<file path="src/rtl/defs_pkg.sv">
// defs_pkg: shared opcode definitions for the execute-stage alu
package defs_pkg;
   typedef enum logic [2:0] {
      ALU_ADD = 3'd0,
      ALU_SUB = 3'd1,
      ALU_AND = 3'd2,
      ALU_OR  = 3'd3,
      ALU_XOR = 3'd4,
      ALU_SLL = 3'd5,
      ALU_SRL = 3'd6,
      ALU_SLT = 3'd7
   } alu_opcode_t;
endpackage

</file>
<file path="src/rtl/alu_mul_seq.sv">
// alu_mul_seq: unsigned shift-add multiplier that sequences the shared alu, with overflow flag
module alu_mul_seq
   import defs_pkg::*;
#(
   parameter int WIDTH = 8
) (
   input  logic             clk,
   input  logic             rst,
   input  logic             start_valid,
   output logic             start_ready,
   input  logic [WIDTH-1:0] op_a,
   input  logic [WIDTH-1:0] op_b,
   output logic [WIDTH-1:0] alu_in1,
   output logic [WIDTH-1:0] alu_in2,
   output alu_opcode_t      alu_op,
   input  logic [WIDTH-1:0] alu_out,
   output logic             result_valid,
   input  logic             result_ready,
   output logic [WIDTH-1:0] result,
   output logic             result_ovf,
   output logic             busy
);
   typedef enum logic [1:0] {IDLE, RUN, DONE} state_t;
   state_t           state_q, state_d;
   logic [WIDTH-1:0] acc_q, acc_d, mcand_q, mcand_d, mplier_q, mplier_d, result_q, result_d;
   logic             ovf_q, ovf_d, result_ovf_q, result_ovf_d;
   assign start_ready  = !rst && state_q == IDLE;
   assign busy         = state_q != IDLE;
   assign result_valid = state_q == DONE;
   assign result       = result_q;
   assign result_ovf   = result_ovf_q;
   assign alu_op       = ALU_ADD;
   assign alu_in1      = state_q == RUN ? acc_q : '0;
   assign alu_in2      = state_q == RUN ? mcand_q : '0;
   // next-state: accept, one add-and-shift step per RUN cycle, hold result until consumed
   always_comb begin
      state_d      = state_q;
      acc_d        = acc_q;
      mcand_d      = mcand_q;
      mplier_d     = mplier_q;
      ovf_d        = ovf_q;
      result_d     = result_q;
      result_ovf_d = result_ovf_q;
      if (state_q == IDLE && start_valid) begin
         acc_d    = '0;
         mcand_d  = op_a;
         mplier_d = op_b;
         ovf_d    = 1'b0;
         if (op_b == '0) begin
            result_d     = '0;
            result_ovf_d = 1'b0;
            state_d      = DONE;
         end else begin
            state_d = RUN;
         end
      end else if (state_q == RUN) begin
         acc_d    = mplier_q[0] ? alu_out : acc_q;
         ovf_d    = ovf_q | (mplier_q[0] && alu_out < acc_q) | (mcand_q[WIDTH-1] & |mplier_q[WIDTH-1:1]);
         mcand_d  = mcand_q << 1;
         mplier_d = mplier_q >> 1;
         if (mplier_q[WIDTH-1:1] == '0) begin
            result_d     = acc_d;
            result_ovf_d = ovf_d;
            state_d      = DONE;
         end
      end else if (state_q == DONE && result_ready) begin
         state_d = IDLE;
      end
   end
   // state and datapath registers with synchronous reset
   always_ff @(posedge clk) begin
      if (rst) begin
         state_q      <= IDLE;
         acc_q        <= '0;
         mcand_q      <= '0;
         mplier_q     <= '0;
         ovf_q        <= 1'b0;
         result_q     <= '0;
         result_ovf_q <= 1'b0;
      end else begin
         state_q      <= state_d;
         acc_q        <= acc_d;
         mcand_q      <= mcand_d;
         mplier_q     <= mplier_d;
         ovf_q        <= ovf_d;
         result_q     <= result_d;
         result_ovf_q <= result_ovf_d;
      end
   end
endmodule

</file>
<file path="config.mk">
export PLATFORM = asap7
export DESIGN_NAME = alu_mul_seq
export DESIGN_NICKNAME = d
export VERILOG_FILES = /design/src/rtl/defs_pkg.sv /design/src/rtl/alu_mul_seq.sv
export SDC_FILE = /design/constraint.sdc
export NUM_CORES = 1
export LEC_CHECK = 0
export ABC_AREA = 1
export BUFFER_PORTS_ARGS = -buffer_cell BUFx2_ASAP7_75t_R
export CORE_ASPECT_RATIO = 0.6
export CORE_MARGIN = 1
export CORE_UTILIZATION = 49
export CORNER = BC
export DETAILED_ROUTE_END_ITERATION = 6
export PLACE_DENSITY_LB_ADDON = 0.3
export SLEW_MARGIN = 20
export SYNTH_ARGS = -nofsm -noshare
export SYNTH_HDL_FRONTEND = slang
export SYNTH_SLANG_ARGS = --single-unit
</file>
<file path="constraint.sdc">
# times in ps, capacitances in fF
create_clock -name clk -period 170 [get_ports clk]
set_clock_uncertainty 20 [all_clocks]
set_input_delay 8.5 -clock clk [delete_from_list [all_inputs] [get_ports clk]]
set_output_delay 8.5 -clock clk [all_outputs]
set_load 0.5 [all_outputs]
</file>
# Word-level counts from Yosys, hierarchy flattened
# Cells that the tools add are included.
classes:
  order_cmp: 1
  n_eq_ne: 4
  muxes: 20
  bitwise_logic: 3
  reduce_logical: 16
ops:
  columns: ["cell", "count"]
  rows:
  - ["2-to-1 mux 8 bit", 11]
  - ["2-to-1 mux 2 bit", 5]
  - ["logical NOT 8 bit", 1]
  - ["< comparator 8 bit", 1]
  - ["logical NOT 7 bit", 1]
  - ["OR reduction 7 bit", 1]
  - ["nonzero test 2 bit", 3]
  - ["logical AND 1 bit", 4]
  - ["2-to-1 mux 1 bit", 4]
  - ["inequality test 3 x 1 -> 1 bit (second input constant)", 1]
  - ["AND reduction 3 bit", 1]
  - ["nonzero test 3 bit", 1]
  - ["== test 2 x 1 -> 1 bit (second input constant)", 1]
  - ["== test 2 bit (second input constant)", 1]
  - ["logical NOT 2 bit", 1]
  - ["inequality test 2 x 1 -> 1 bit (second input constant)", 1]
  - ["OR 1 bit", 2]
  - ["AND reduction 2 bit", 1]
  - ["OR reduction 2 bit", 1]
  - ["bitwise AND 1 bit", 1]
  - ["logical NOT 1 bit", 1]
word_totals:
  reg_bits: 36
  inputBits: 28
  output_inout_bits: 31
  wordCells: 51

# Longest topological paths before layout
depth:
  ltp_word: 7
  depth_mapped: 7
  depth_no_buf: 7

# Worst setup path before layout
# No wires, ideal clock.
synth_path:
  path_type: "reg-to-reg"
  from: "reg state_q[1]"
  to: "reg state_q[0]"
  t_arrival_ps: 152.3
  t_required_ps: 134.9
  path_slack_ps: -17.4
  path_stages_with_launch: 8
  n_path_buf: 2
  synth_period_minus_slack_ps: 187.4
  cell_sequence: "DFFHQNx1 > BUFx6f > INVx2 > NOR2x2 > NAND3x2 > BUFx6f > AO21x1 > AND2x2"
synth_via:
  elab_chain_len: 4
  word_cells_on_any_way: 10
  classes_between: "eq/ne (3); mux (2); reduce/logical (5)"
synth_lines:
  columns: ["element", "line", "text"]
  rows:
  - ["start, declared", "alu_mul_seq.sv:24", "state_t state_q, state_d;"]
  - ["start signal, assigned", "alu_mul_seq.sv:81", "state_q <= state_d;"]
  - ["logical NOT 2 bit / == test 2 bit (equally long branches)", "alu_mul_seq.sv:44, alu_mul_seq.sv:66", null]
  - ["logical AND 1 bit, on equally long branches", "alu_mul_seq.sv:44, alu_mul_seq.sv:66", null]
  - ["inequality test 3 x 1 -> 1 bit (no source line) / nonzero test 3 bit (equally long branches)", null, null]
  - ["AND reduction 2 bit (no source line)", null, null]
# Several ways; a longest one is shown, not always the timed one.
# A chain may end at the register's enable or synchronous reset.

# Worst setup path in the final report
layout_path:
  from: "reg state_q[0]"
  to: "reg acc_q[2]"
layout_via:
  elab_chain_len: 3
  word_cells_on_any_way: 4
  classes_between: "eq/ne (1); reduce/logical (3)"
layout_lines:
  columns: ["element", "line", "text"]
  rows:
  - ["logical NOT 2 bit", "alu_mul_seq.sv:44", "if (state_q == IDLE && start_valid) begin"]
  - ["logical AND 1 bit", "alu_mul_seq.sv:44", null]
  - ["OR reduction 2 bit (no source line)", null, null]
  - ["end signal, assigned", "alu_mul_seq.sv:74", "acc_q <= '0;"]
  - ["end signal, assigned", "alu_mul_seq.sv:82", "acc_q <= acc_d;"]
  - ["end, declared", "alu_mul_seq.sv:25", "logic [WIDTH-1:0] acc_q, acc_d, mcand_q, mcand_d, mplier_q, mplier_d, result_q, result_d;"]
# Several ways; a longest one is shown, not always the timed one.

==> impl_metrics.env <==
export IMPL_outcome="complete, but fails checks"
export IMPL_violations="negative setup slack"
export IMPL_end_kind="register"
export IMPL_multi_input_area_um2=18.79
export IMPL_grt_pass1_wl_um=1197
export IMPL_dp_hpwl_um=548.7
export IMPL_wire_per_inst_um=1.672
export IMPL_power_density_nw_per_um2=19840
export IMPL_tightest_slew_ps=89.39
export IMPL_clkTransAtPathRegs_ps=26
export IMPL_drc=0
export IMPL_cap_violations=0
export IMPL_finalWorstSetupSlack_ps=-16.25
export IMPL_synth_seq_cells=36
export IMPL_synth_ff_type="DFFHQNx1"
export IMPL_worst_path_buf_inv=2
export IMPL_yosysWarnings=1
export IMPL_fin_crit_ps=186.3
export IMPL_grt_pass1_vias=2689
export IMPL_nets=441
export IMPL_slew_headroom=0.7206
export IMPL_yosysMostFrequentCell="INVx1"
export IMPL_first_pass_iters=4
export IMPL_path_class="reg2reg"
export IMPL_power_total_mw=0.9047
export IMPL_io_pins=59
export IMPL_numCtsBuffers=5
export IMPL_insertion_delay_ps=39
export IMPL_crit_path_frequent_cell="NOR2x2"
export IMPL_synth_area_leaders="DFFHQNx1, AO21x1, OA21x2"
export IMPL_worst_setup_path_start_kind="register"
export IMPL_globalplace_congestion=0.5475
export IMPL_track_usage=0.09147
export IMPL_cts_sinks=36
export IMPL_fmax_mhz=5369
export IMPL_diodes=0
export IMPL_ant_nets=0
export IMPL_die_y_um=8.274
export IMPL_synthTopCellsByCount="INVx1, DFFHQNx1, AO21x1, AND2x2, OA21x2"
export IMPL_core_area_um2=61.91
export IMPL_syn_area_per_cell_um2=0.1169
export IMPL_grt_max_degree=19
export IMPL_crit_family="flip-flops"
export IMPL_yosysSeqAreaShare=0.3265
export IMPL_totalWireLength_um=766
export IMPL_synthCells=275
export IMPL_fp_row_count=22
export IMPL_required_ps=181
export IMPL_timing_final_crit_share=1.096
export IMPL_synth_area_um2=32.15
export IMPL_crit_fanout=6
export IMPL_die_w_um=12.46
export IMPL_cpPeakStageDelay_ps=51
export IMPL_yosysTopAreaCell="DFFHQNx1"
export IMPL_cts_max_level=2
export IMPL_seqCellArea_um2=10.53
export IMPL_hold_path_class="in2reg"
export IMPL_io_buffers=55
export IMPL_path_cells="BUFx6f -> NAND2x2 -> NOR2x2 -> NOR2x2 -> INVx3 -> AO21x1 -> AOI21x1"
export IMPL_synth_top_area_share=0.3265
export IMPL_final_setup_viol_count=55
export IMPL_syn_to_final_growth_pct=41.81
export IMPL_async_flop_share=0
export IMPL_cts_path_max_buffers=2
export IMPL_dieArea_um2=103.1
export IMPL_layout_drive_gt1_share=0.5290
export IMPL_slew_viol_final=0
export IMPL_timing_hold_ws_ps=0.8649
export IMPL_slowest_stage="DFFHQNx2"
export IMPL_drt_iter0_drc=49
export IMPL_netlist_cell_type_count=26
export IMPL_n_fill_cell=320
export IMPL_hold_viol_final=0
export IMPL_via_per_inst=6.297
export IMPL_tritoncts="built"
export IMPL_cts_root_buf="BUFx2"
export IMPL_cp_arrival_ps=197
export IMPL_ir_drop_v=0.01339
export IMPL_start_util=0.5193
export IMPL_leakagePower_nw=32.10
export IMPL_grt_ovfl_total=0
export IMPL_rsz0062_at_grt="true"
export IMPL_vias=2884
==> layout by cell type (no fill, tap or decap), types with 16 or more instances in the layout <==
cell type  instances
AO21x1            27
AND2x2            20
BUFx3             37
BUFx2             98
NOR2x1            17
DFFHQNx1          34
AND3x1            18
INVx1             42
AOI21x1           16
OA21x2            20
==> worst register-to-register path, stage delays in order (launching register included) <==
cell and delay [ps]:
DFFHQNx2 51, BUFx6f 18, NAND2x2 10, NOR2x2 21, NOR2x2 20, INVx3 11
AO21x1 19, AOI21x1 9
==> sequential cells by signal, indices dropped and copies added (netlist names) <==
signal      flops
mcand_q         8
state_q         2
result          8
result_ovf      1
acc_q           8
ovf_q           1
mplier_q        8
==> stage by stage <==
step	setup slack (ps)	area (µm²)	cells	util	TNS (ps)
floorplan	-11.03	32.43	277	-	-121.7
global placement	-5.638	39.00	387	0.6300	-111.6
detailed placement	-9.295	39.00	387	0.6300	-184.1
CTS	-15.60	44.29	451	0.7155	-526.5
global route	-20.87	45.59	458	0.7365	-806.8
finish	-16.25	45.59	458	0.7365	-592.3
==> kinds of logic after synthesis <==
group	after synthesis	share of synthesized area
flip-flops	36	0.3265
buffers and inverters	61	0.1020
AO/OA/AOI/OAI	79	0.2540
AND/OR/NAND/NOR	92	0.2862
other	1	0.001361
XOR/XNOR	6	0.02993
==> cell type report <==
class	instances	share of cell area
sequential	36	0.2309
tie	3	0.002878
tap	44	0.02814
multi-input combinational	177	0.4122
clock buffer	8	0.01471
inverter	47	0.04893
timing repair buffer	143	0.2622
==> repair_timing <==
item / CTS / global route
endpoints found under the setup margin: 50 / 55
cloned: 1 / 2
gates resized for setup: 18 / 21
pin swaps: 10 / 12
hold buffers: 52 / 1
hold endpoints to repair: 35 / 1
setup buffers: 3 / 4
==> metal layers <==
layer  up-vias  GRT usage  routed length (µm)  part of all wire
M1        1163          -                   -                 -
M2        1445     0.2284                 310              0.40
M3         237     0.1570                 325              0.42
M4          39    0.03843                 100              0.13
M5           0    0.02656                  30             0.039
M6           0          0                   0                 0
M7           -          0                   0                 0
==> path summary, 6_finish.rpt <==
check                   from          end  slack, ps  depth (start not counted)
hold reg to reg        ovf_q        ovf_q         30                          2
setup / recovery  state_q[0]     acc_q[2]        -16                          7
setup reg to reg  state_q[0]     acc_q[2]        -16                          7
hold / removal       op_b[7]  mplier_q[7]        0.9                          5
==> where the power goes <==
part / internal [mW] / switching (mW)
logic: 0.185 / 0.164
clock network: 0.0753 / 0.109
registers: 0.352 / 0.0183
total: 0.613 / 0.292
No activity file was read; power rests on OpenSTA's default activity.
